File: config.mk
export PLATFORM = asap7
export DESIGN_NAME = des_key_schedule
export DESIGN_NICKNAME = d
export VERILOG_FILES = /design/src/rtl/des_pkg.sv /design/src/rtl/des_pc2.sv /design/src/rtl/des_key_schedule.sv
export SDC_FILE = /design/constraint.sdc
export NUM_CORES = 1
export LEC_CHECK = 0
export BUFFER_PORTS_ARGS = -buffer_cell BUFx2_ASAP7_75t_R
export CORE_MARGIN = 3
export CORE_UTILIZATION = 60
export CORNER = TC
export CTS_BUF_LIST = BUFx2_ASAP7_75t_R BUFx4_ASAP7_75t_R BUFx8_ASAP7_75t_R
export DETAILED_ROUTE_END_ITERATION = 10
export PLACE_DENSITY = 0.86
export SYNTH_ARGS = -nofsm -noshare
export SYNTH_HDL_FRONTEND = slang
export SYNTH_SLANG_ARGS = --single-unit
File: constraint.sdc
# times in ps, capacitances in fF
create_clock -name clk -period 740 [get_ports clk]
set_clock_uncertainty 5 [all_clocks]
set_input_delay 148 -clock clk [delete_from_list [all_inputs] [get_ports clk]]
set_output_delay 148 -clock clk [all_outputs]
set_load 2 [all_outputs]
File: src/rtl/des_pkg.sv
// Shared DES key-schedule constants: PC1/PC2 tables (1-based, bit 1 = MSB),
// per-step rotation amounts, FSM state type and small permutation/rotate helpers.
package des_pkg;

  typedef enum logic {IDLE = 1'b0, ROUND = 1'b1} state_t;

  localparam int PC1_TAB [56] = '{
    57, 49, 41, 33, 25, 17,  9,
     1, 58, 50, 42, 34, 26, 18,
    10,  2, 59, 51, 43, 35, 27,
    19, 11,  3, 60, 52, 44, 36,
    63, 55, 47, 39, 31, 23, 15,
     7, 62, 54, 46, 38, 30, 22,
    14,  6, 61, 53, 45, 37, 29,
    21, 13,  5, 28, 20, 12,  4
  };

  localparam int PC2_TAB [48] = '{
    14, 17, 11, 24,  1,  5,
     3, 28, 15,  6, 21, 10,
    23, 19, 12,  4, 26,  8,
    16,  7, 27, 20, 13,  2,
    41, 52, 31, 37, 47, 55,
    30, 40, 51, 45, 33, 48,
    44, 49, 39, 56, 34, 53,
    46, 42, 50, 36, 29, 32
  };

  // Left shift applied for encrypt step n; right shift applied entering decrypt step n.
  localparam logic [1:0] ENC_SHIFT [16] = '{
    2'd1, 2'd1, 2'd2, 2'd2, 2'd2, 2'd2, 2'd2, 2'd2,
    2'd1, 2'd2, 2'd2, 2'd2, 2'd2, 2'd2, 2'd2, 2'd1
  };
  localparam logic [1:0] DEC_SHIFT [16] = '{
    2'd0, 2'd1, 2'd2, 2'd2, 2'd2, 2'd2, 2'd2, 2'd2,
    2'd1, 2'd2, 2'd2, 2'd2, 2'd2, 2'd2, 2'd2, 2'd1
  };

  // DES bit b (1 = MSB) of the 64-bit key sits at key[64-b]; parity bits are never selected.
  function automatic logic [55:0] pc1(input logic [63:0] key);
    logic [55:0] r;
    r = '0;
    for (int i = 0; i < 56; i++) r[55-i] = key[64-PC1_TAB[i]];
    return r;
  endfunction

  function automatic logic [27:0] rotl28(input logic [27:0] x, input logic [1:0] n);
    case (n)
      2'd1:    return {x[26:0], x[27]};
      2'd2:    return {x[25:0], x[27:26]};
      default: return x;
    endcase
  endfunction

  function automatic logic [27:0] rotr28(input logic [27:0] x, input logic [1:0] n);
    case (n)
      2'd1:    return {x[0], x[27:1]};
      2'd2:    return {x[1:0], x[27:2]};
      default: return x;
    endcase
  endfunction

endpackage

File: src/rtl/des_pc2.sv
// Combinational PC2 compression of the 56-bit {C,D} register into a 48-bit round subkey.
module des_pc2
  import des_pkg::*;
(
  input  logic [55:0] cd_i,
  output logic [47:0] subkey_o
);

  always_comb begin
    subkey_o = '0;
    for (int i = 0; i < 48; i++) subkey_o[47-i] = cd_i[56-PC2_TAB[i]];
  end

endmodule

File: src/rtl/des_key_schedule.sv
// Iterative DES key schedule: one 48-bit subkey per accepted handshake, encrypt
// (K1..K16) or decrypt (K16..K1) order from a single key load; done pulses after K-last.
module des_key_schedule
  import des_pkg::*;
#(
  parameter bit AUTO_ADVANCE = 1'b0
) (
  input  logic        clk,
  input  logic        rst,
  input  logic [63:0] key_in,
  input  logic        decrypt,
  input  logic        start,
  input  logic        subkey_ready,
  output logic [47:0] subkey,
  output logic [3:0]  round_no,
  output logic        subkey_valid,
  output logic        busy,
  output logic        done
);

  state_t      state_q;
  logic [27:0] c_q, d_q, c_d, d_d;
  logic [3:0]  round_q;
  logic [3:0]  step_nxt;
  logic        dir_q;
  logic        done_q;
  logic        accept;
  logic [55:0] cd_pc1;

  assign cd_pc1       = pc1(key_in);
  assign step_nxt     = round_q + 4'd1;
  assign subkey_valid = (state_q == ROUND);
  assign busy         = (state_q == ROUND);
  assign accept       = subkey_valid & (subkey_ready | AUTO_ADVANCE);
  assign round_no     = round_q;
  assign done         = done_q;

  // In IDLE this is the load value; in ROUND it is the rotation into the next step.
  always_comb begin
    c_d = c_q;
    d_d = d_q;
    if (state_q == IDLE) begin
      if (decrypt) begin
        c_d = cd_pc1[55:28];
        d_d = cd_pc1[27:0];
      end else begin
        c_d = rotl28(cd_pc1[55:28], ENC_SHIFT[0]);
        d_d = rotl28(cd_pc1[27:0],  ENC_SHIFT[0]);
      end
    end else if (dir_q) begin
      c_d = rotr28(c_q, DEC_SHIFT[step_nxt]);
      d_d = rotr28(d_q, DEC_SHIFT[step_nxt]);
    end else begin
      c_d = rotl28(c_q, ENC_SHIFT[step_nxt]);
      d_d = rotl28(d_q, ENC_SHIFT[step_nxt]);
    end
  end

  always_ff @(posedge clk or posedge rst) begin
    if (rst) begin
      state_q <= IDLE;
      c_q     <= '0;
      d_q     <= '0;
      round_q <= '0;
      dir_q   <= 1'b0;
      done_q  <= 1'b0;
    end else begin
      done_q <= 1'b0;
      case (state_q)
        IDLE: begin
          if (start) begin
            dir_q   <= decrypt;
            c_q     <= c_d;
            d_q     <= d_d;
            round_q <= 4'd0;
            state_q <= ROUND;
          end
        end
        ROUND: begin
          if (accept) begin
            if (round_q == 4'd15) begin
              state_q <= IDLE;
              done_q  <= 1'b1;
            end else begin
              round_q <= step_nxt;
              c_q     <= c_d;
              d_q     <= d_d;
            end
          end
        end
        default: state_q <= IDLE;
      endcase
    end
  end

  des_pc2 u_pc2 (
    .cd_i     ({c_q, d_q}),
    .subkey_o (subkey)
  );

endmodule
### Word-level counts from Yosys, hierarchy flattened

Memory sizes are Yosys's and may differ from the RTL's.
Cells that the tools add are included.

| word-level totals | value |
|---|---|
| bits of input ports | 69 |
| bits in registers | 63 |
| memories kept | 2 |
| logic and storage cells | 56 |
| ROM bits | 64 |

| operators by class | value |
|---|---|
| add/subtract/negate cells | 1 |
| bitwise gates (word level) | 3 |
| reduce and logical (&&, ||, !) cells | 2 |
| equal/unequal tests | 8 |
| multiplexer cells | 33 |
| order comparisons | 1 |

Memory list:

| memory | words | width | rd ports | clocked after memory_dff | write ports | line | RTL |
|---|---|---|---|---|---|---|---|
| (name not given) | 16 | 2 | 1 | 0 | 0 | des_key_schedule.sv:55 | `d_d = rotl28(d_q, ENC_SHIFT[step_nxt]);` |
| (name not given) | 16 | 2 | 1 | 0 | 0 | des_key_schedule.sv:52 | `d_d = rotr28(d_q, DEC_SHIFT[step_nxt]);` |

Operators with widths:

| kind | number |
|---|---|
| 28-bit two-way mux | 12 |
| 28-bit case mux with 2 select lines | 6 |
| 4-bit two-way mux | 3 |
| 2-bit two-way mux | 4 |
| 4-bit case mux with 2 select lines | 1 |
| 1-bit two-way mux | 6 |
| 5-bit >= comparator, second input constant | 1 |
| 4-bit NOT with 5-bit output | 1 |
| 4-bit by 1-bit adder with 4-bit output, second input constant | 1 |
| 2-bit by 1-bit == test with 1-bit output, second input constant | 2 |
| 2-bit == test, second input constant | 2 |
| 4-bit == test, second input constant | 1 |
| 2-bit != test, second input constant | 2 |
| 3-bit AND reduction | 1 |
| 2-bit by 1-bit != test with 1-bit output, second input constant | 1 |
| 1-bit case mux with 2 select lines | 1 |
| 2-bit AND reduction | 1 |
| 1-bit bitwise AND | 1 |
| 1-bit NOT | 1 |

### Logic depth before layout (Yosys ltp)

Gate-level depths: netlist (run 1).

| depth | value |
|---|---|
| depth after elaboration | 12 |
| depth in mapped cells | 8 |

### Cells and area by module

Synthesis (run 1) repeated with hierarchy kept, for this count alone.

| second synthesis, totals | value |
|---|---|
| cells, all modules | 766 |
| area, all modules | 86.299 um2 |

By module, submodules not included:

| module | seq. area each (um2) | times used | cells each | area each (um2) |
|---|---|---|---|---|
| des_key_schedule | 23.882 | 1 | 718 | 82.800 |
| des_pc2 | 0.000 | 1 | 48 | 3.499 |

### Worst setup path after synthesis (run 1)

OpenSTA, ideal clock, no wires.

| timing path | value |
|---|---|
| path kind | in2reg |
| start point | in subkey_ready |
| end point | reg d_q[0] |
| stages | 6 |
| required time | 706.8 ps |
| data arrival time | 307.9 ps |
| slack | 398.9 ps |
| cells stage by stage | AND3x1 > OR2x2 > BUFx3 > BUFx3 > OAI21x1 > OAI22x1 |

| between the ends | value |
|---|---|
| cells in the longest elaborated chain, start to end | 3 |

RTL lines:

| element | line | RTL |
|---|---|---|
| from (decl) | des_key_schedule.sv:13 | `input logic subkey_ready,` |
| 1-bit bitwise AND | des_key_schedule.sv:34 | `assign accept = subkey_valid & (subkey_ready \| AUTO_ADVANCE);` |
| 2-bit by 1-bit != test with 1-bit output (no source line) | n/a |  |
| 3-bit AND reduction (no source line) | n/a |  |
| to (signal assigned) | des_key_schedule.sv:63 | `d_q <= '0;` |
| to (signal assigned) | des_key_schedule.sv:74 | `d_q <= d_d;` |
| to (signal assigned) | des_key_schedule.sv:87 | `d_q <= d_d;` |
| to (decl) | des_key_schedule.sv:22 | `logic [27:0] c_q, d_q, c_d, d_d;` |

Every way passes these cells.
A chain may end at the register's enable or synchronous reset.

### Final worst setup path (run 1)

| timing path | value |
|---|---|
| start point | reg round_q[0] (netlist: round_no[0]) |
| end point | reg d_q[2] |

| between the ends | value |
|---|---|
| cells in the longest elaborated chain, start to end | 12 |
| elaborated cells between the ends (all ways) | 23 |

RTL lines:

| element | line | RTL |
|---|---|---|
| from (decl) | des_key_schedule.sv:23 | `logic [3:0] round_q;` |
| from (signal assigned) | des_key_schedule.sv:85 | `round_q <= step_nxt;` |
| 4-bit by 1-bit adder with 4-bit output | des_key_schedule.sv:31 | `assign step_nxt = round_q + 4'd1;` |
| 4-bit NOT with 5-bit output (implied by the code) | des_key_schedule.sv:52, des_key_schedule.sv:55 |  |
| memory 16 x 2 bit, on equally long branches | n/a |  |
| 2-bit two-way mux, on equally long branches (2 in series) | des_key_schedule.sv:55, des_key_schedule.sv:52 |  |
| 2-bit == test, or another cell as far along | n/a |  |
| 28-bit case mux with 2 select lines, on equally long branches | des_pkg.sv:48, des_pkg.sv:56 |  |
| 28-bit two-way mux | des_key_schedule.sv:50 | `end else if (dir_q) begin` |
| 28-bit two-way mux | des_key_schedule.sv:42 | `if (state_q == IDLE) begin` |
| 28-bit two-way mux | des_key_schedule.sv:81 | `if (round_q == 4'd15) begin` |
| 28-bit two-way mux | des_key_schedule.sv:80 | `if (accept) begin` |
| 28-bit case mux with 2 select lines | des_key_schedule.sv:69 | `case (state_q)` |

Parallel ways exist; a longest one is shown, timed or not. The select of a mux whose other input is x is not followed.

==> results of run 1 <==
==> state kept, by name, indices dropped and copies added, names as in the netlist <==
name	flops
c_q	28
d_q	28
round_no	4
busy	1
dir_q	1
done	1
==> power by group <==
group          internal, uW  total [uW]  leakage [uW]  switching (uW)
combinational           325         629        0.0506             304
clock                  26.3        69.6       0.00174            43.3
sequential              174         240        0.0109            65.9
==> critical path: cells and delay by family, from the launching register on <==
kind            cells  cell delay [ps]
flops               1               80
compound gates      3              117
simple gates        2              271
==> routing by layer <==
layer | GRT usage | vias up | share of wire
M1 | - | 2693 | -
M2 | 0.1649 | 3907 | 0.30
M3 | 0.1554 | 667 | 0.47
M6 | 0 | 0 | 0
M5 | 0.04219 | 4 | 0.076
M7 | 0 | - | 0
M4 | 0.02967 | 130 | 0.14
==> synthesized netlist by cell type <==
master	count
OA22x2	1
NAND2x1	83
AO32x1	1
INVx2	1
BUFx6f	1
AOI211x1	1
AO211x2	1
OAI22x1	8
BUFx3	6
NOR2x1	11
OR2x2	3
AND3x1	50
NOR2x2	1
AND2x2	87
AND4x1	1
BUFx2	106
OR4x1	1
OA211x2	34
INVx1	57
AO221x1	35
AO22x1	7
AO21x1	137
OAI21x1	14
OA21x2	18
TIEHIx1	1
OR3x1	34
DFFASRHQNx1	63
OR2x6	1
==> layout make-up <==
type	count	area share
clock buffers	9	0.009825
clock inverters	7	0.006238
inverters	58	0.02776
multi-input cells	529	0.5482
flip-flops and latches	63	0.2555
well taps	86	0.02682
tie cells	63	0.02948
repair buffers	122	0.09623
==> path summary, 6_finish.rpt <==
kind                              from  endpoint  slack (ps)  cells after the start
setup / recovery           round_no[0]    d_q[2]         220                      5
hold / removal                  d_q[2]    d_q[2]          61                      1
setup reg to reg           round_no[0]    d_q[2]         220                      5
hold reg to reg                 d_q[2]    d_q[2]          61                      1
max in group asynchronous          rst   c_q[23]         551                      3
min in group asynchronous          rst   d_q[11]         130                      3
==> stage by stage <==
| step | instances | util |
|---|---|---|
| 6_report | 937 | 0.6747 |
| 5_1_grt | 937 | 0.6747 |
| 4_1_cts | 937 | 0.6747 |
| 3_5_place_dp | 921 | 0.6639 |
| 3_3_place_gp | 921 | 0.6639 |
| 2_1_floorplan | 826 | - |
==> logic make-up (layout without fill, tap and decap cells) <==
| family | count (synthesis) | count (layout) | share of synthesized area |
|---|---|---|---|
| buffers and inverters | 171 | 196 | 0.1271 |
| flip-flops | 63 | 63 | 0.2773 |
| other | 1 | 63 | 0.0005079 |
| AO/OA/AOI/OAI | 257 | 257 | 0.3167 |
| AND/OR/NAND/NOR | 272 | 272 | 0.2783 |
==> run summary, run 1 <==
DRC viols -> 0
Total gr overflow -> 0
Share of the synthesized area in the top cell type -> 0.2773
Max FO, Critical Path -> 73
Resized cells post-CTS -> 0
Most frequent cells in the layout -> 137 x AO21x1, 115 x BUFx2, 87 x AND2x2, 83 x NAND2x1
CTS H-tree depth -> 3
Reg area -> 23.88 sq um
Mapped Area -> 86.12 sq um
Crit path cell chain -> AND4x1, NOR2x2, OA211x2, OA21x2, OAI22x1
Ranking of synthesized cells by area -> DFFASRHQNx1 28%, AO21x1 14%, BUFx2 9.0%
Die Area -> 323.3 sq um
Chip Width -> 17.98 um
I/O Pins -> 124
Cell area power density -> 10040 nW/um^2
Slowest Stage Delay on Critical Path -> 152 ps
Post-Synthesis Cells -> 764
Via/cell ratio -> 7.899
Max Cap Violations -> 0
Design area -> 93.49 sq um
Post-CTS setup buffers -> 0
CORE AREA -> 138.6 sq um
Max Slew Vio Count -> 0
Gpl congestion -> 0.5497
Worst path slowest cell -> NOR2x2
Routed wire per std cell -> 2.367 um
Area growth syn-to-layout -> 8.549%
Global Route Usage Sum -> 0.08006
Post-route total power -> 938.5 uW
M3 Wirelength -> 1052 um
Area taken by multi-input logic gates -> 51.25 sq um
M2 wire length -> 674 um
Number of diodes -> 0
Final Hold Violating Endpoints -> 0
Peak supply drop -> 0.004361 V
Row count -> 43
Fin nets -> 915
WS Path Type -> reg -> reg
Routed Antenna Nets -> 0
RSZ-0062 raised after global routing -> false
Commonest non-fill, non-tap cell in the layout -> AO21x1
Tcrit/Tclk final -> 0.7023
CP required -> 778 ps
Min cycle time layout -> 519.7 ps
Clock Tree Buf Depth -> 2
Clk slew on worst S/H paths -> 26 ps
Final setup TNS -> 0 ps
Vias in the first global route -> 6488
Final WL -> 2218 um
Flops & latches, synth -> 63
DP Worst Slack -> 229.4 ps
Hpwl dp -> 1557 um
DRT iter0 DRCs -> 346
Arr. time, crit path -> 558 ps
Pre-Repair DR Iteration Count -> 5
Leakage power -> 0.06326 uW
Post-synth top area cell -> DFFASRHQNx1
CTS root buffer -> BUFx4
Fill cell count -> 771
Largest net degree at the start of global routing -> 74
Crit start category -> flop
M4 WL -> 321 um
Via count -> 7401
Die Ht -> 17.98 um
Clock Latency Late Sink -> 66 ps
Cts hold-fix bufs -> 0
Worst Setup End Kind -> flop
CTS tree -> built
Post-Syn Area per Cell -> 0.1127 sq um
PortBufs -> 115
Sequential share of the synthesized area -> 0.2773
Num CTS Buffers -> 9
Worst-Margin Slew -> 261.7 ps
Share of cells above drive strength 1 -> 0.3384
Ys Warns -> 1
Sink Count -> 63
Global-route wire length before repair -> 3363 um
Hold slack -> 60.69 ps
Final WS setup -> 220.3 ps
Initial Util -> 0.6216
Rel. slew slack -> 0.1822
Placed Area -> 91.99 sq um
Fmax -> 1924 MHz
Status -> finished clean
Final setup fails -> 0
Worst min-delay path class -> reg -> reg
Synth cell types -> 28
No activity file was read; power rests on OpenSTA's default activity.
==> inputs of run 2 (changes only) <==
--- a/config.mk
+++ b/config.mk
@@ -5,13 +5,14 @@
 export SDC_FILE = /design/constraint.sdc
 export NUM_CORES = 1
 export LEC_CHECK = 0
+export ABC_AREA = 1
 export BUFFER_PORTS_ARGS = -buffer_cell BUFx2_ASAP7_75t_R
 export CORE_MARGIN = 3
 export CORE_UTILIZATION = 60
 export CORNER = TC
 export CTS_BUF_LIST = BUFx2_ASAP7_75t_R BUFx4_ASAP7_75t_R BUFx8_ASAP7_75t_R
 export DETAILED_ROUTE_END_ITERATION = 10
-export PLACE_DENSITY = 0.86
+export PLACE_DENSITY = 0.85
 export SYNTH_ARGS = -nofsm -noshare
 export SYNTH_HDL_FRONTEND = slang
 export SYNTH_SLANG_ARGS = --single-unit
==> constraint.sdc (replaced) <==
# times in ps, capacitances in fF
create_clock -name clk -period 500 [get_ports clk]
set_clock_uncertainty 5 [all_clocks]
set_input_delay 100 -clock clk [delete_from_list [all_inputs] [get_ports clk]]
set_output_delay 100 -clock clk [all_outputs]
set_load 2 [all_outputs]
==> run summary, run 2 <==
Global-route wire length before repair -> 3620 um
Commonest non-fill, non-tap cell in the layout -> AOI21x1
Largest net degree at the start of global routing -> 105
Routed Antenna Nets -> 0
I/O Pins -> 124
Number of diodes -> 0
Die Area -> 368.9 sq um
Synth cell types -> 26
Largest family of logic cells by synthesized area -> simple AND/OR/NAND/NOR gates
Resized cells post-CTS -> 0
Post-synth ARST share -> 1.000
Cell area power density -> 15470 nW/um^2
Status -> complete, but fails checks
Sink Count -> 63
Fmax -> 2508 MHz
M3 Wirelength -> 1067 um
Min cycle time layout -> 398.8 ps
DRC viols -> 0
CORE AREA -> 170.8 sq um
DP Worst Slack -> 122.8 ps
Fin nets -> 1096
Hpwl dp -> 1647 um
Mapped Area -> 104.7 sq um
Row count -> 48
Ys Warns -> 1
WS Path Type -> reg -> out
Rel. slew slack -> -0.4055
Chip Width -> 19.21 um
Leakage power -> 0.07919 uW
Final setup fails -> 0
DP Cell Count -> 1112
Xor and xnor area share after synthesis -> 0.001532
Max FO, Critical Path -> 30
RSZ-0062 raised after global routing -> false
Post-CTS setup buffers -> 0
Clock Tree Buf Depth -> 2
M2 wire length -> 806 um
Num CTS Buffers -> 9
Tcrit/Tclk final -> 0.7976
Arr. time, crit path -> 294 ps
Cts hold-fix bufs -> 0
Commonest cells post-synth -> 171 x AOI21x1, 161 x NAND2x1, 121 x INVx1
CTS H-tree depth -> 3
Clk slew on worst S/H paths -> 21 ps
Sequential share of the synthesized area -> 0.2281
Clock Latency Late Sink -> 63 ps
Routed wire per std cell -> 2.050 um
PortBufs -> 115
Violated checks -> slew limit
Crit start category -> flop
Global Route Usage Sum -> 0.07471
Via count -> 7909
Layout Cells excl Fill -> 1127
CP required -> 395 ps
Share of cells above drive strength 1 -> 0.2095
CTS root buffer -> BUFx4
Ys flop type -> DFFASRHQNx1
Final WL -> 2310 um
Max Cap Violations -> 0
Worst Setup End Kind -> output pin
Pre-Repair DR Iteration Count -> 6
M4 WL -> 309 um
Simple-gate share of the synthesized area -> 0.3143
Total gr overflow -> 0
Adder-Cell Fraction of Synth Area -> 0
Peak supply drop -> 0.006330 V
Flops & latches, synth -> 63
CTS tree -> built
Fill cell count -> 979
Final Hold Violating Endpoints -> 0
Final Util -> 0.6536
Via/cell ratio -> 7.018
Worst-Margin Slew -> 449.7 ps
Most frequent cells in the layout -> 171 x AOI21x1, 161 x NAND2x1, 118 x BUFx2, 117 x INVx1, 115 x AO21x1
Gpl congestion -> 0.5479
Worst min-delay path class -> in -> async
Post-Syn Area per Cell -> 0.1100 sq um
Initial Util -> 0.6130
Most numerous cell in the Yosys netlist -> AOI21x1
Final WS setup -> 101.2 ps
Share of the synthesized area in the top cell type -> 0.2281
Post-Synthesis Cells -> 952
Final setup TNS -> 0 ps
Die Ht -> 19.21 um
Post-synth top area cell -> DFFASRHQNx1
DRT iter0 DRCs -> 208
Vias in the first global route -> 7175
Max Slew Vio Count -> 68
Ranking of synthesized cells by area -> DFFASRHQNx1 23%, AOI21x1 19%, NAND2x1 13%
Post-synthesis compound-gate area fraction -> 0.3068
Area growth syn-to-layout -> 6.616%
run 2: cell types whose count changed in the layout (fill, tap and decap cells not counted), sizes merged, moves of 35 or more:
cell | before | now
AOI21 | 0 | 171
NAND2 | 83 | 162
INV | 65 | 127
NAND3 | 0 | 49
AO221 | 35 | 0
run 2: final timing paths:
| check | start | to | slack, ps | cells after the start |
|---|---|---|---|---|
| max | busy | busy | 101 | 3 |
| min | rst | c_q[13] | 42 | 2 |
| max reg2reg | dir_q | d_q[4] | 111 | 4 |
| min reg2reg | d_q[23] | d_q[23] | 71 | 2 |
| max in group asynchronous | rst | d_q[8] | 328 | 3 |
| min in group clk | start | busy | 52 | 3 |
run 2: worst max-delay path, stage by stage, from the launching register on:
cell	delay [ps]
DFFASRHQNx1	70
INVx2	58
BUFx3	62
BUFx2	37
run 2: area by class of cell:
class                           count  area, sq um  share of cell area
Clock buffer                       15        1.662             0.01489
Inverter                          127        5.745             0.05147
Multi-Input combinational cell    637        65.19              0.5841
Sequential cell                    63        23.88              0.2140
Tap cell                           96        2.799             0.02508
Tie cell                           63        2.756             0.02469
Timing Repair Buffer              126        9.579             0.08583
run 2: layer usage:
metal  global-route usage  vias up
M2                 0.1645     4182
M7                      0        -
M6                      0        0
M3                 0.1426      531
M5                0.02776        2
M1                      -     3109
M4                0.02985       85
run 2: kinds of logic after synthesis:
family / Yosys count
AOI/OAI and AO/OA: 304
xor gates and xnor gates: 1
buffers and inverters: 251
DFF: 63
other: 1
and+or+nand+nor: 332
run 2: metrics by stage:
stage          hold slack, ps  power, uW  instance area [sq um]
2_1_floorplan           66.51       1517                  107.4
3_3_place_gp            71.51       1589                  109.9
3_5_place_dp            72.14       1607                  109.9
4_1_cts                 40.76       1718                  111.6
5_1_grt                 39.30       1793                  111.6
6_report                42.45       1727                  111.6
run 2: power breakdown:
group          internal (uW)  switching, uW  total (uW)
registers                264           48.0         312
clock network           58.0           53.7         112
logic                    496            808        1300
total                    818            909        1730
==> inputs of run 3 (changes only) <==
==> constraint.sdc (replaced) <==
# times in ps, capacitances in fF
create_clock -name clk -period 400 [get_ports clk]
set_clock_uncertainty 5 [all_clocks]
set_input_delay 80 -clock clk [delete_from_list [all_inputs] [get_ports clk]]
set_output_delay 80 -clock clk [all_outputs]
set_load 2 [all_outputs]
==> run summary, run 3 (same netlist as run 2, synthesis figures left out) <==
Status -> finished clean
CORE AREA -> 170.8 sq um
Chip Width -> 19.21 um
Reg area -> 23.88 sq um
Worst Setup End Kind -> flop
Num CTS Buffers -> 9
Max Cap Violations -> 0
WS Path Type -> reg -> reg
Peak supply drop -> 0.006000 V
Fmax -> 2676 MHz
Routed Antenna Nets -> 0
Max Slew Vio Count -> 0
Via/cell ratio -> 6.943
CTS H-tree depth -> 3
Share of cells above drive strength 1 -> 0.2126
Slowest Stage Delay on Critical Path -> 93 ps
Fill cell count -> 981
Total gr overflow -> 0
DRC viols -> 0
Worst-Margin Slew -> 233.1 ps
Initial Util -> 0.6130
Global-route wire length before repair -> 3645 um
Final setup fails -> 0
Sink Count -> 63
Tcrit/Tclk final -> 0.9342
Pre-Repair DR Iteration Count -> 4
CP required -> 441 ps
Min cycle time layout -> 373.7 ps
Row count -> 48
Clock Tree Buf Depth -> 2
Hold slack -> 31.67 ps
M3 Wirelength -> 1041 um
Resized cells post-CTS -> 0
Number of diodes -> 0
Vias in the first global route -> 7173
CTS tree -> built
CP most frequent cell -> NAND2x1
CTS root buffer -> BUFx4
Final setup TNS -> 0 ps
Die Ht -> 19.21 um
Largest net degree at the start of global routing -> 105
Global Route Usage Sum -> 0.07529
Area taken by multi-input logic gates -> 65.19 sq um
Rel. slew slack -> 0.2716
Worst path slowest cell -> DFFASRHQNx1
Highest routed layer -> M5
Final Hold Violating Endpoints -> 0
Final Util -> 0.6563
Most frequent cells in the layout -> 171 x AOI21x1, 161 x NAND2x1, 117 x INVx1, 115 x AO21x1, 115 x BUFx2
Hpwl dp -> 1665 um
Clk slew on worst S/H paths -> 23 ps
Cts hold-fix bufs -> 0
M2 wire length -> 792 um
Area growth syn-to-layout -> 7.061%
Via count -> 7853
Leakage power -> 0.07998 uW
Die Area -> 368.9 sq um
Cell area power density -> 19030 nW/um^2
Clock Latency Late Sink -> 64 ps
Routed wire per std cell -> 2.026 um
Crit path cell chain -> NOR2x2, NOR2x1, INVx1, OAI21x1, BUFx6f, NAND2x1, NAND3x1, NAND2x1, AOI21x1
DRT iter0 DRCs -> 222
Fin nets -> 1099
Commonest non-fill, non-tap cell in the layout -> AOI21x1
Max FO, Critical Path -> 60
M4 WL -> 331 um
I/O Pins -> 124
Final WL -> 2291 um
RSZ-0062 raised after global routing -> false
Crit start category -> flop
PortBufs -> 115
Post-CTS setup buffers -> 0
Arr. time, crit path -> 414 ps
Worst min-delay path class -> in -> reg
Gpl congestion -> 0.5544
run 3: cell types whose count changed in the layout (fill, tap and decap cells not counted), sizes merged:
cell  before  now
INV      127  133
BUF      141  139
run 3: layout make-up:
type                    count  area share
multi-input cells         637      0.5816
clock inverters             6    0.003773
repair buffers            129     0.09093
tie cells                  63     0.02459
flip-flops and latches     63      0.2131
clock buffers              10    0.009757
well taps                  96     0.02498
inverters                 127     0.05126
run 3: through the flow:
step	setup WS (ps)	area (sq um)	std cells	total power, uW
2_1_floorplan	111.9	107.4	1014	1896
3_3_place_gp	55.76	110.6	1115	1984
3_5_place_dp	51.52	110.6	1115	2005
4_1_cts	33.84	112.1	1131	2134
5_1_grt	23.06	112.1	1131	2229
6_report	26.32	112.1	1131	2132
run 3: report_power, final:
| group | switching [uW] | internal [uW] | total, uW |
|---|---|---|---|
| clock network | 74.9 | 54.1 | 129 |
| registers | 60.9 | 329 | 390 |
| logic | 1010 | 605 | 1610 |
run 3: path summary, 6_finish.rpt:
kind,from,endpoint,slack [ps],cells past startpoint
max reg2reg,round_no[1],c_q[5],26,9
min,start,busy,32,3
min in group asynchronous,rst,c_q[12],33,2
min reg2reg,busy,busy,67,1
max,round_no[1],c_q[5],26,9
max in group asynchronous,rst,d_q[13],261,3
run 3: metal layers:
layer,up-vias,GRT usage
M5,0,0.02809
M4,83,0.03165
M2,4120,0.1707
M3,534,0.1382
M6,0,0
M1,3116,-
M7,-,0
run 3: worst max-delay path, delay by kind of cell (launching register included):
family / cells / cell delay, ps
simple gates: 5 / 128
flops: 1 / 93
buf+inv: 2 / 62
compound gates: 2 / 27
